==> src/rtl/mtimer_if.sv <==
// Peripheral-bus port bundle for the machine timer: address, write data,
// strobes and registered-address read data.
interface mtimer_if;
  logic [4:0]  addr;
  logic [31:0] data_in;
  logic        write_en;
  logic        read_en;
  logic [31:0] data_out;

  modport master (output addr, data_in, write_en, read_en, input data_out);
  modport slave  (input addr, data_in, write_en, read_en, output data_out);
endinterface

==> src/rtl/mtimer.sv <==
// RISC-V machine timer: prescaled 64-bit mtime, mtimecmp compare, and a
// registered level-sensitive interrupt request for mip.MTIP.
module mtimer #(
  parameter int          PRESCALE_W = 8,
  parameter logic [63:0] CMP_RESET  = 64'hFFFF_FFFF_FFFF_FFFF
) (
  input  logic   i_clk,
  input  logic   i_reset,
  mtimer_if.slave bus,
  output logic   o_intr_timer
);

  localparam logic [2:0] A_MTIME_LO = 3'd0;
  localparam logic [2:0] A_MTIME_HI = 3'd1;
  localparam logic [2:0] A_CMP_LO   = 3'd2;
  localparam logic [2:0] A_CMP_HI   = 3'd3;
  localparam logic [2:0] A_CTRL     = 3'd4;
  localparam logic [2:0] A_STATUS   = 3'd5;

  logic [63:0]           r_mtime;
  logic [63:0]           r_mtimecmp;
  logic                  r_en;
  logic [PRESCALE_W-1:0] r_div;
  logic [PRESCALE_W-1:0] r_cnt;
  logic [31:0]           r_snap;
  logic [2:0]            r_addr_q;
  logic                  r_intr;

  logic [2:0]  w_sel;
  logic        w_wr_lo, w_wr_hi, w_wr_cmp_lo, w_wr_cmp_hi, w_wr_ctrl;
  logic        w_tick;
  logic        w_match;
  logic [31:0] w_ctrl;
  logic        w_unused;

  // Byte-lane bits carry no meaning for word registers.
  assign w_unused = &{1'b0, bus.addr[1:0]};

  assign w_sel       = bus.addr[4:2];
  assign w_wr_lo     = bus.write_en && (w_sel == A_MTIME_LO);
  assign w_wr_hi     = bus.write_en && (w_sel == A_MTIME_HI);
  assign w_wr_cmp_lo = bus.write_en && (w_sel == A_CMP_LO);
  assign w_wr_cmp_hi = bus.write_en && (w_sel == A_CMP_HI);
  assign w_wr_ctrl   = bus.write_en && (w_sel == A_CTRL);

  assign w_tick  = r_en && (r_cnt == r_div);
  assign w_match = (r_mtime >= r_mtimecmp);

  always_comb begin
    w_ctrl                 = '0;
    w_ctrl[8 +: PRESCALE_W] = r_div;
    w_ctrl[0]              = r_en;
  end

  always_ff @(posedge i_clk) begin
    if (i_reset) begin
      r_mtime    <= '0;
      r_mtimecmp <= CMP_RESET;
      r_en       <= 1'b0;
      r_div      <= '0;
      r_cnt      <= '0;
      r_snap     <= '0;
      r_addr_q   <= '0;
      r_intr     <= 1'b0;
    end else begin
      r_addr_q <= w_sel;
      r_intr   <= w_match & r_en;

      // LO read latches HI so a following HI read is coherent with it.
      if (bus.read_en && (w_sel == A_MTIME_LO))
        r_snap <= r_mtime[63:32];

      // A software write wins over a same-cycle tick; the tick is dropped.
      if (w_wr_lo)
        r_mtime[31:0] <= bus.data_in;
      else if (w_wr_hi)
        r_mtime[63:32] <= bus.data_in;
      else if (w_tick)
        r_mtime <= r_mtime + 64'd1;

      if (w_wr_cmp_lo) r_mtimecmp[31:0]  <= bus.data_in;
      if (w_wr_cmp_hi) r_mtimecmp[63:32] <= bus.data_in;

      if (w_wr_ctrl) begin
        r_en  <= bus.data_in[0];
        r_div <= bus.data_in[8 +: PRESCALE_W];
        r_cnt <= '0;
      end else if (!r_en || w_tick) begin
        r_cnt <= '0;
      end else begin
        r_cnt <= r_cnt + 1'b1;
      end
    end
  end

  always_comb begin
    bus.data_out = '0;
    case (r_addr_q)
      A_MTIME_LO: bus.data_out = r_mtime[31:0];
      A_MTIME_HI: bus.data_out = r_snap;
      A_CMP_LO:   bus.data_out = r_mtimecmp[31:0];
      A_CMP_HI:   bus.data_out = r_mtimecmp[63:32];
      A_CTRL:     bus.data_out = w_ctrl;
      A_STATUS:   bus.data_out = {31'b0, w_match};
      default:    bus.data_out = '0;
    endcase
  end

  assign o_intr_timer = r_intr;

endmodule

==> src/flat_wrapper.sv <==
// flat-port wrapper written by rule: the top's interface ports become plain ports
module mtimer_flat 
#(
  parameter int          PRESCALE_W = 8,
  parameter logic [63:0] CMP_RESET  = 64'hFFFF_FFFF_FFFF_FFFF
)
  (i_clk, i_reset, o_intr_timer, bus_addr, bus_data_in, bus_write_en, bus_read_en, bus_data_out);
  mtimer_if bus_i ();
  input  logic i_clk;
  input  logic i_reset;
  output logic o_intr_timer;
  input wire logic [$bits(bus_i.addr)-1:0] bus_addr;
  input wire logic [$bits(bus_i.data_in)-1:0] bus_data_in;
  input wire logic [$bits(bus_i.write_en)-1:0] bus_write_en;
  input wire logic [$bits(bus_i.read_en)-1:0] bus_read_en;
  output wire logic [$bits(bus_i.data_out)-1:0] bus_data_out;
  assign bus_i.addr = bus_addr;
  assign bus_i.data_in = bus_data_in;
  assign bus_i.write_en = bus_write_en;
  assign bus_i.read_en = bus_read_en;
  assign bus_data_out = bus_i.data_out;
  mtimer #(.PRESCALE_W(PRESCALE_W), .CMP_RESET(CMP_RESET)) u_core (.i_clk(i_clk), .i_reset(i_reset), .bus(bus_i), .o_intr_timer(o_intr_timer));
endmodule
==> config.mk <==
export PLATFORM = asap7
export DESIGN_NAME = mtimer_flat
export DESIGN_NICKNAME = d
export VERILOG_FILES = /design/src/rtl/mtimer_if.sv /design/src/rtl/mtimer.sv /design/src/flat_wrapper.sv
export SDC_FILE = /design/constraint.sdc
export NUM_CORES = 1
export LEC_CHECK = 0
export BUFFER_PORTS_ARGS = -buffer_cell BUFx4_ASAP7_75t_R
export CAP_MARGIN = 20
export CORE_MARGIN = 3
export CORE_UTILIZATION = 29
export CORNER = BC
export CTS_CLUSTER_SIZE = 40
export DETAILED_ROUTE_END_ITERATION = 8
export PLACE_DENSITY = 0.56
export SLEW_MARGIN = 20
export SYNTH_ARGS = -nofsm -noshare
export SYNTH_HDL_FRONTEND = slang
export SYNTH_SLANG_ARGS = --single-unit
==> constraint.sdc <==
# times in ps, capacitances in fF
create_clock -name i_clk -period 380 [get_ports i_clk]
set_input_delay 76 -clock i_clk [delete_from_list [all_inputs] [get_ports i_clk]]
set_output_delay 76 -clock i_clk [all_outputs]
set_load 5 [all_outputs]
# == Yosys cells after proc, flatten, opt, wreduce, memory -nomap -nowiden ==
# Cells that the tools add are included.
# classes
addsub,2
magnitude_cmp,1
eq_ne,11
n_mux,5
n_bitwise,2
reduce_logical,16
# op_table
operator,n
case mux 32 bit (6 select lines),1
2-to-1 mux 32 bit,3
adder 64 x 1 -> 64 bit (second input constant),1
greater-or-equal comparator 64 bit,1
2-to-1 mux 64 bit,1
== test 3 x 2 -> 1 bit (second input constant),4
== test 3 bit (second input constant),3
adder 8 x 1 -> 8 bit (second input constant),1
== test 8 bit,1
logical AND 1 bit,7
== test 3 x 1 -> 1 bit (second input constant),2
logical NOT 3 bit,2
AND reduction 2 bit,2
nonzero test 2 bit,2
OR reduction 3 bit,1
!= test 2 x 1 -> 1 bit (second input constant),1
bitwise AND 1 bit,1
logical NOT 1 bit,1
logical OR 1 bit,1
NOT 1 bit,1
# word_totals
reg_bits,181
in_bits,41
output_inout_bits,33
word_cells,47

# == Depth between registers and ports, before layout ==
# Gate-level depths: netlist of run 1.
# depth
word_depth,5
mapped_depth,10
depth_no_buf,8

# == Least setup slack after synthesis of run 1 ==
# Ideal clock, no wire load.
# synth_timing
path_type,register to output
startpoint,register u_core.r_mtime[54]
endpoint,output bus_data_out[0]
arrival_ps,244.2
required_time_ps,304.0
path_slack_ps,59.8
path_stages_with_launch,10
path_buffers,1
path_cell_list,DFFHQNx1 > BUFx2 > XNOR2x2 > OA211x2 > OA211x2 > OA21x2 > AO221x1 > AO221x1 > AO22x1 > OR4x1
# synth_via
elab_chain_len,2
# synth_rtl
item,line,rtl
"start, declared",mtimer.sv:20,logic [63:0] r_mtime;
"start signal, assigned",mtimer.sv:77,r_mtime[63:32] <= bus.data_in;
"start signal, assigned",mtimer.sv:79,r_mtime <= r_mtime + 64'd1;
greater-or-equal comparator 64 bit,mtimer.sv:47,assign w_match = (r_mtime >= r_mtimecmp);
case mux 32 bit (6 select lines),mtimer.sv:98,case (r_addr_q)
"end, declared",flat_wrapper.sv:16,output wire logic [$bits(bus_i.data_out)-1:0] bus_data_out;
# Every way passes these cells.

# == Worst setup path in the final report of run 1 ==
# layout_timing
startpoint,register u_core.r_mtimecmp[55]
endpoint,output bus_data_out[0]
# layout_via
elab_chain_len,2
# layout_rtl
item,line,rtl
"start, declared",mtimer.sv:21,logic [63:0] r_mtimecmp;
"start signal, assigned",mtimer.sv:82,if (w_wr_cmp_hi) r_mtimecmp[63:32] <= bus.data_in;
greater-or-equal comparator 64 bit,mtimer.sv:47,
case mux 32 bit (6 select lines),mtimer.sv:98,
# Every way passes these cells.

==> metrics.log, run 1 <==
INFO  metric status = complete, but fails checks
INFO  metric violations = negative setup slack
INFO  metric floorplan_core_area = 585 µm²
INFO  metric numCtsBuffers = 17
INFO  metric dpl_cell_area = 181 µm²
INFO  metric routed_wirelength = 5.33 mm
INFO  metric worstSetupStartpointType = flop
INFO  metric synthesis.area = 173 µm²
INFO  metric period_needed = 406 ps
INFO  metric postSynthRegisterBits = 181
INFO  metric worstSkewPairLatency = 69 ps
INFO  metric grt_first_pass_wirelength = 7.60 mm
INFO  metric num-nets-final = 1492
INFO  metric vdd_ir_drop_max = 5.16 mV
INFO  metric ctsLongestPathBuffers = 2
INFO  metric synth_fp_nets = 1467
INFO  metric fmaxAchievable = 2460 MHz
INFO  metric drcViolationCount = 0
INFO  metric data_arrival_time_of_the_critical_path = 330 ps
INFO  metric final_layout_size_suffix_gt1_frac = 0.321
INFO  metric die_ht = 30.4 µm
INFO  metric timing.final.setup_violations = 1
INFO  metric grt_setup_unrepaired = true
INFO  metric worst-slew-pin-transition = 130 ps
INFO  metric die_width = 30.4 µm
INFO  metric place_ws = 31.6 ps
INFO  metric worst_r2r_path_depth = 8
INFO  metric cp.required = 304 ps
INFO  metric overall_die_area = 924 µm²
INFO  metric postSynth.asyncResetShare = 0
INFO  metric route.antenna.remaining_nets = 0
INFO  metric power_density = 9650 nW/µm²
INFO  metric launch_point_of_the_worst_reg_to_reg_path = u_core.r_mtime[4]
INFO  metric share_of_the_yosys_chip_area_belonging_to_registers = 0.306
INFO  metric h_tree_lvls = 4
INFO  metric placer_congestion = 0.597
INFO  metric start_util = 0.295
INFO  metric grt_pass1_vias = 11800
INFO  metric critical_path.max_fanout = 2
INFO  metric path_clk_slew = 11 ps
INFO  metric fill_cells = 2695
INFO  metric drt_iter0_markers = 290
INFO  metric io-pin-count = 74
INFO  metric min-delay-path-class = in -> reg
INFO  metric ctsRootBufferMaster = BUFx8
INFO  metric antenna_cells = 0
INFO  metric timing.final.max_slew_violations = 0
INFO  metric post_synth_num_cell_types = 38
INFO  metric final.setup.worst_slack = -26.5 ps
INFO  metric postSynthAreaPerCell = 0.121 µm²
INFO  metric std_cell_rows = 89
INFO  metric leakage = 128 nW
INFO  metric pin_count_of_the_biggest_net_entering_global_routing = 51
INFO  metric warnings_synthesis = 1
INFO  metric finalClockSkew = 10.2 ps
INFO  metric postSynthCellCount = 1426
INFO  metric setup.worst_path.class = reg -> out
INFO  metric finish.cell_count_without_fillers = 1641
INFO  metric reg2reg_slack = 31 ps
INFO  metric crit_path_start = u_core.r_mtimecmp[55]
INFO  metric average_vias_per_placed_instance = 8.54
INFO  metric wire_per_inst = 3.25 µm
INFO  metric post-layout-total-power = 1.82 mW
INFO  metric synth_top_flop_cell = DFFHQNx1
INFO  metric place.detailed.instances = 1609
INFO  metric grt_overflow_total = 0
INFO  metric finalCritPeriodShare = 1.07
INFO  metric detailroute.via_count = 14000
INFO  metric r2r-end = u_core.r_mtime[63]
INFO  metric relSlewSlack = 0.593
INFO  metric drt_first_pass_iters = 4
INFO  metric clock-sinks = 181
INFO  metric syn2layout_area_growth = 9.47%
INFO  metric endpoint_kind = primary output
INFO  metric most_frequent_standard_cell_in_the_layout_excluding_fill_and_tap_cells = DFFHQNx1
INFO  metric cap_viol_max_count = 0
INFO  metric detailed_placement_wirelength_estimate = 3.92 mm
INFO  metric ctsHoldBuffers = 0
INFO  metric track_usage = 0.0670
INFO  metric clock_tree_from_tritoncts = done
INFO  metric final-hold-violation-count = 0
INFO  metric mostFrequentLayoutCells = 178 x DFFHQNx1, 162 x NAND2x1, 149 x AO21x1
INFO  metric postLayoutCellArea = 189 µm²
INFO  metric io_buffers = 71
INFO  metric timing.critical_path.to = bus_data_out[0]
INFO  metric post-route-util = 0.323
## power breakdown
part	total [mW]	switching [mW]	internal, mW
Combinational	0.217	0.125	0.0917
Sequential	0.758	0.0188	0.739
Clock	0.848	0.315	0.533
## synth_stat cells (16+ instances only)
cell type | n | area, µm²
AND2x2 | 44 | 3.85
AND3x1 | 27 | 2.36
AND4x1 | 16 | 1.63
AO21x1 | 149 | 13.0
AO221x1 | 42 | 6.12
AO22x1 | 32 | 4.20
AO32x1 | 18 | 2.10
AOI21x1 | 23 | 2.68
BUFx2 | 106 | 7.73
DFFHQNx1 | 181 | 52.8
INVx1 | 137 | 5.99
NAND2x1 | 162 | 14.2
NOR2x1 | 31 | 2.71
OA211x2 | 67 | 7.81
OA21x2 | 36 | 3.67
OAI22x1 | 34 | 4.96
OR2x2 | 94 | 8.22
OR3x1 | 58 | 5.07
OR4x1 | 41 | 4.18
XNOR2x2 | 18 | 2.89
XOR2x2 | 21 | 3.37
## worst max-delay path: stages, from the launching register on
cell and delay [ps]:
DFFHQNx1 40, XNOR2x2 27, OA211x2 27, OA211x2 27
OA21x2 14, AO221x1 24, AO221x1 29, AO22x1 21
OR4x1 31, BUFx6f 18
## metal layers
metal  vias up  global-route usage  wire [µm]
M4         128              0.0138        461
M7           -                   0          0
M5           0              0.0189        180
M1        5125                   -          -
M2        7860               0.155       2110
M3         903               0.136       2580
M6           0                   0          0
## registers in the layout, summed over array words and instances, names as in the netlist
signal,count
u_core.r_snap,32
u_core.r_div,8
u_core.r_en,1
u_core.r_addr_q,3
u_core.r_cnt,8
u_core.r_mtime,64
u_core.r_mtimecmp,64
u_core.o_intr_timer,1
## final cells by class
type / instances / area, µm² / area share
Multi-Input combinational cell: 999 / 106 / 0.560
Sequential cell: 181 / 52.8 / 0.280
Timing Repair Buffer: 115 / 11.7 / 0.0617
Clock buffer: 26 / 7.03 / 0.0372
Inverter: 137 / 6.01 / 0.0318
Tap cell: 178 / 5.19 / 0.0275
Clock inverter: 5 / 0.365 / 0.00193
## cell families (layout without fill, tap and decap cells)
family          Yosys count  count (layout)  share of synthesized area
simple gates            494             494                      0.260
flops                   181             181                      0.306
compound gates          458             458                      0.311
fa+ha+maj                 8               8                    0.00608
buf+inv                 246             283                     0.0810
xor+xnor                 39              39                     0.0362
## how the worst min path moves through the flow
stage	startpoint	end	cells past startpoint
after floorplan	u_core.r_mtime[43]	u_core.r_mtime[43]	1
after global placement	u_core.r_mtimecmp[27]	u_core.r_mtimecmp[27]	2
after detailed placement	u_core.r_mtimecmp[30]	u_core.r_mtimecmp[30]	2
after CTS	bus_addr[3]	u_core.r_addr_q[1]	2
after global routing	bus_addr[3]	u_core.r_addr_q[1]	2
final	bus_addr[3]	u_core.r_addr_q[1]	2
## metrics by stage
| step | hold WS, ps | TNS [ps] |
|---|---|---|
| floorplan | 45.5 | 0 |
| global route | 31.4 | -33.9 |
| detailed placement | 47.2 | 0 |
| global placement | 46.9 | 0 |
| CTS | 29.2 | -32.9 |
| finish | 34.1 | -26.5 |
## what timing repair did
action,CTS,global route
endpoints found under the setup margin,1,2
pin swaps,4,0
gates resized for setup,2,3
setup buffers,1,0
Power figures use the tool's default switching activity.
==> run 2: changes to the inputs <==
CORE_ASPECT_RATIO = 2   (was unset)
GPL_TIMING_DRIVEN = 0   (was unset)
==> run 2 against run 1 <==
The flow still finishes with violations (negative setup slack). Count of clock-buffer cells in the layout down 3. Routed wire length up 27%. Largest cell class unchanged. Critical path type unchanged. Die area up 1.9%. Final cell count up 8.4%. Flip-flop and latch count unchanged. Non-clock buffer count up 66. First-iteration DRC count up 29%. Fmax down 1.3%.
==> metrics.log, run 2 (synthesis results as in run 1) <==
INFO  metric worstSetupStartpointType = flop
INFO  metric die_width = 23.2 µm
INFO  metric std_cell_rows = 126
INFO  metric final-hold-violation-count = 0
INFO  metric largest_registers = u_core.r_mtime: 64 flops, u_core.r_mtimecmp: 64 flops, u_core.r_snap: 32 flops
INFO  metric timing.final.setup_violations = 1
INFO  metric drt_first_pass_iters = 4
INFO  metric die_ht = 40.5 µm
INFO  metric violations = negative setup slack
INFO  metric power_density = 9200 nW/µm²
INFO  metric detailed_placement_wirelength_estimate = 5.46 mm
INFO  metric grt_setup_unrepaired = true
INFO  metric pin_count_of_the_biggest_net_entering_global_routing = 17
INFO  metric min-delay-path-class = in -> reg
INFO  metric ctsLongestPathBuffers = 2
INFO  metric setup-tns-final = -31.7 ps
INFO  metric drt_iter0_markers = 374
INFO  metric start_util = 0.295
INFO  metric final_layout_size_suffix_gt1_frac = 0.352
INFO  metric routed_wirelength = 6.75 mm
INFO  metric sequential_cell_area = 52.9 µm²
INFO  metric setup.worst_path.class = reg -> out
INFO  metric period_needed = 412 ps
INFO  metric fmaxAchievable = 2430 MHz
INFO  metric final.setup.worst_slack = -31.7 ps
INFO  metric cp.required = 304 ps
INFO  metric clock_tree_from_tritoncts = done
INFO  metric clock-sinks = 181
INFO  metric average_vias_per_placed_instance = 8.34
INFO  metric multiInputGateArea = 106 µm²
INFO  metric critical_path.max_fanout = 2
INFO  metric finalCritPeriodShare = 1.08
INFO  metric wire_per_inst = 3.80 µm
INFO  metric num-nets-final = 1558
INFO  metric placer_congestion = 0.640
INFO  metric floorplan_core_area = 584 µm²
INFO  metric finalClockSkew = 11.1 ps
INFO  metric route.antenna.remaining_nets = 0
INFO  metric leakage = 131 nW
INFO  metric drcViolationCount = 0
INFO  metric track_usage = 0.0834
INFO  metric ctsRootBufferMaster = BUFx8
INFO  metric place_ws = 18.4 ps
INFO  metric overall_die_area = 941 µm²
INFO  metric mostFrequentLayoutCells = 175 x DFFHQNx1, 162 x NAND2x1, 149 x AO21x1
INFO  metric path_clk_slew = 13 ps
INFO  metric data_arrival_time_of_the_critical_path = 336 ps
INFO  metric most_frequent_standard_cell_in_the_layout_excluding_fill_and_tap_cells = DFFHQNx1
INFO  metric io-pin-count = 74
INFO  metric worst-slew-pin-transition = 71.1 ps
INFO  metric h_tree_lvls = 4
INFO  metric worstSkewPairLatency = 70 ps
INFO  metric io_buffers = 68
INFO  metric grt_overflow_total = 0
INFO  metric post-route-util = 0.333
INFO  metric status = complete, but fails checks
INFO  metric detailroute.via_count = 14800
INFO  metric fill_cells = 2820
INFO  metric cap_viol_max_count = 0
INFO  metric ctsHoldBuffers = 0
INFO  metric vdd_ir_drop_max = 4.15 mV
INFO  metric grt_first_pass_wirelength = 9.11 mm
INFO  metric dpl_cell_area = 187 µm²
INFO  metric timing.final.max_slew_violations = 0
INFO  metric hold_ws = 31.5 ps
INFO  metric postLayoutCellArea = 194 µm²
INFO  metric antenna_cells = 0
INFO  metric syn2layout_area_growth = 12.6%
INFO  metric endpoint_kind = primary output
INFO  metric grt_pass1_vias = 13100
INFO  metric numCtsBuffers = 17
INFO  metric relSlewSlack = 0.778
## run 2: changes by cell type in the layout (fill, tap and decap cells not counted), sizes merged
cell	before	now
INV	142	143
BUF	141	204
## run 2: timing repair
action                     CTS  global route
setup buffers                6             1
gates resized for setup     19             7
pin swaps                    3             5
setup endpoints to repair   23            11
## run 2: cell type report
| type | count | share of cell area |
|---|---|---|
| multi-input combinational | 999 | 0.544 |
| sequential | 181 | 0.272 |
| tap | 252 | 0.0378 |
| clock inverter | 6 | 0.00270 |
| timing repair buffer | 75 | 0.0391 |
| inverter | 137 | 0.0313 |
| buffer | 106 | 0.0409 |
| clock buffer | 23 | 0.0319 |
## run 2: per-stage QoR
| step | power (mW) | instances |
|---|---|---|
| floorplan | 0.926 | 1426 |
| detailed placement | 1.01 | 1746 |
| global placement | 1.01 | 1746 |
| finish | 1.79 | 1779 |
| CTS | 1.79 | 1780 |
| global route | 1.81 | 1779 |
## run 2: critical path, stage by stage (launching register included)
cell and delay (ps):
DFFHQNx2 44, XNOR2x2 26, OA211x2 27, OA211x2 29
OA21x2 14, AO221x1 26, AO221x1 28, AO22x1 21
OR4x1 31, BUFx6f 17
## run 2: final timing paths
check / to / slack, ps / cells after the start / startpoint
max: bus_data_out[0] / -32 / 9 / u_core.r_mtimecmp[55]
min: u_core.r_addr_q[1] / 31 / 2 / bus_addr[3]
max reg2reg: u_core.r_mtime[63] / 29 / 8 / u_core.r_mtime[31]
min reg2reg: u_core.r_mtimecmp[30] / 47 / 2 / u_core.r_mtimecmp[30]
## run 2: power by group
| group | total (mW) | leakage [nW] | switching (mW) | internal [mW] |
|---|---|---|---|---|
| clock network | 0.797 | 6.52 | 0.323 | 0.474 |
| logic | 0.235 | 96.7 | 0.140 | 0.0942 |
| registers | 0.757 | 27.5 | 0.0179 | 0.739 |
## run 2: metal layers
metal	wire (µm)	track usage	part of all wire
M2	1940	0.137	0.29
M3	3730	0.195	0.55
M4	557	0.0199	0.082
M5	526	0.0472	0.078
M6	0	0	0
M7	0	0	0
==> run 3: changes to the inputs <==
TNS_END_PERCENT = 10   (was unset)
==> run 3 against run 2 <==
The flow still finishes with violations (negative setup slack). Combinational power hardly changed. Hold slack better by 3.4 ps. Flip-flop and latch count is the same. Fmax rose by 1.4%. Via count grew 0.17%. Cell area hardly changed. First-iteration DRC count decreased by 8.0%. Final cell count about the same.
==> metrics.log, run 3 (synthesis results as in run 1) <==
INFO  metric status = complete, but fails checks
INFO  metric violations = negative setup slack
INFO  metric average_vias_per_placed_instance = 8.35
INFO  metric antenna_cells = 0
INFO  metric vdd_ir_drop_max = 4.13 mV
INFO  metric power_density = 9180 nW/µm²
INFO  metric cp.required = 304 ps
INFO  metric clock_tree_from_tritoncts = done
INFO  metric io-pin-count = 74
INFO  metric setup-tns-final = -26.2 ps
INFO  metric final-hold-violation-count = 0
INFO  metric grt_first_pass_wirelength = 9.11 mm
INFO  metric route.antenna.remaining_nets = 0
INFO  metric slowest_stage = DFFHQNx2
INFO  metric path_clk_slew = 12 ps
INFO  metric power.net_switching = 0.480 mW
INFO  metric routed_wirelength = 6.75 mm
INFO  metric grt_setup_unrepaired = true
INFO  metric worst-slew-pin-transition = 69.0 ps
INFO  metric worstSkewPairLatency = 66 ps
INFO  metric io_buffers = 68
INFO  metric drt_first_pass_iters = 5
INFO  metric power.sequential.fraction = 0.424
INFO  metric sequential_cell_area = 52.9 µm²
INFO  metric placer_congestion = 0.640
INFO  metric fill_cells = 2821
INFO  metric setup.worst_path.class = reg -> out
INFO  metric num-nets-final = 1559
INFO  metric detailed_placement_wirelength_estimate = 5.46 mm
INFO  metric power.clock.fraction = 0.444
INFO  metric pin_count_of_the_biggest_net_entering_global_routing = 17
INFO  metric drt_iter0_markers = 344
INFO  metric slowest_delay = 44 ps
INFO  metric grt_overflow_total = 0
INFO  metric endpoint_kind = primary output
INFO  metric fmaxAchievable = 2460 MHz
INFO  metric finalCritPeriodShare = 1.07
INFO  metric combPwrFrac = 0.132
INFO  metric die_width = 23.2 µm
INFO  metric timing.final.setup_violations = 1
INFO  metric detailroute.via_count = 14900
INFO  metric ctsRootBufferMaster = BUFx8
INFO  metric drcViolationCount = 0
INFO  metric ctsLongestPathBuffers = 2
INFO  metric start_util = 0.295
INFO  metric std_cell_rows = 126
INFO  metric min-delay-path-class = in -> reg
INFO  metric data_arrival_time_of_the_critical_path = 330 ps
INFO  metric worstSetupStartpointType = flop
INFO  metric multiInputGateArea = 106 µm²
INFO  metric final_layout_size_suffix_gt1_frac = 0.353
INFO  metric numCtsBuffers = 17
INFO  metric cap_viol_max_count = 0
INFO  metric dpl_cell_area = 187 µm²
INFO  metric largest_registers = u_core.r_mtime: 64 flops, u_core.r_mtimecmp: 64 flops, u_core.r_snap: 32 flops
INFO  metric place_ws = 18.4 ps
INFO  metric most_frequent_standard_cell_in_the_layout_excluding_fill_and_tap_cells = DFFHQNx1
INFO  metric swShare = 0.269
INFO  metric syn2layout_area_growth = 12.7%
INFO  metric finalClockSkew = 7.80 ps
INFO  metric timing.final.max_slew_violations = 0
INFO  metric cell_internal_power = 1.30 mW
INFO  metric hold_ws = 34.9 ps
INFO  metric overall_die_area = 941 µm²
INFO  metric wire_per_inst = 3.79 µm
INFO  metric post-route-util = 0.333
INFO  metric floorplan_core_area = 584 µm²
INFO  metric die_ht = 40.5 µm
INFO  metric relSlewSlack = 0.784
INFO  metric period_needed = 406 ps
INFO  metric cp_cell_sequence = XNOR2x2, OA211x2, OA211x2, OA21x2, AO221x1, AO221x1, AO22x1, OR4x1, BUFx6f
INFO  metric clock-sinks = 181
INFO  metric track_usage = 0.0834
INFO  metric mostFrequentLayoutCells = 175 x DFFHQNx1, 162 x NAND2x1, 149 x AO21x1
INFO  metric leakage = 131 nW
INFO  metric postLayoutCellArea = 194 µm²
INFO  metric final.setup.worst_slack = -26.2 ps
INFO  metric h_tree_lvls = 4
INFO  metric ctsHoldBuffers = 0
INFO  metric grt_pass1_vias = 13100
INFO  metric critical_path.n_buffers_inverters = 1
INFO  metric timing.critical_path.max_delay_family = compound AO/OA/AOI/OAI gates
INFO  metric critical_path.max_fanout = 2
## run 3: cell count changes in the layout (fill, tap and decap cells not counted), sizes merged
cell,delta
BUF,+1
## run 3: layout make-up
type / count / area share
plain buffers: 107 / 0.0412
multi-input cells: 999 / 0.544
clock inverters: 6 / 0.00270
clock buffers: 23 / 0.0319
repair buffers: 75 / 0.0391
inverters: 137 / 0.0313
flip-flops and latches: 181 / 0.272
well taps: 252 / 0.0378
## run 3: final timing paths
path / from / end / slack [ps] / cells after the start
setup reg to reg: u_core.r_mtime[31] / u_core.r_mtime[63] / 27 / 8
setup / recovery: u_core.r_mtimecmp[55] / bus_data_out[0] / -26 / 9
hold / removal: bus_addr[3] / u_core.r_addr_q[1] / 35 / 2
hold reg to reg: u_core.r_mtimecmp[30] / u_core.r_mtimecmp[30] / 47 / 2
## run 3: repair_timing
action | in CTS | in global routing
setup buffers | 6 | 1
pin swaps | 3 | 5
setup endpoints to repair | 23 | 12
gates resized for setup | 20 | 7
## run 3: power by group through the flow
stage	clock [mW]	sequential, mW	combinational (mW)
floorplan	0	0.776	0.150
global placement	0	0.780	0.231
detailed placement	0	0.780	0.231
CTS	0.794	0.757	0.234
global route	0.815	0.757	0.242
finish	0.792	0.757	0.235
## run 3: metrics by stage
stage | cells | total power [mW]
after floorplan | 1426 | 0.926
after CTS | 1781 | 1.79
final | 1780 | 1.78
after detailed placement | 1746 | 1.01
after global routing | 1780 | 1.81
after global placement | 1746 | 1.01
## run 3: routing by layer
metal  share of wire  GRT usage  routed length [µm]  up-vias
M6                 0          0                   0        0
M3              0.55      0.195                3730     1030
M4             0.085     0.0200                 575      204
M2              0.28      0.137                1920     8367
M5             0.078     0.0472                 526        4
M1                 -          -                   -     5257
M7                 0          0                   0        -
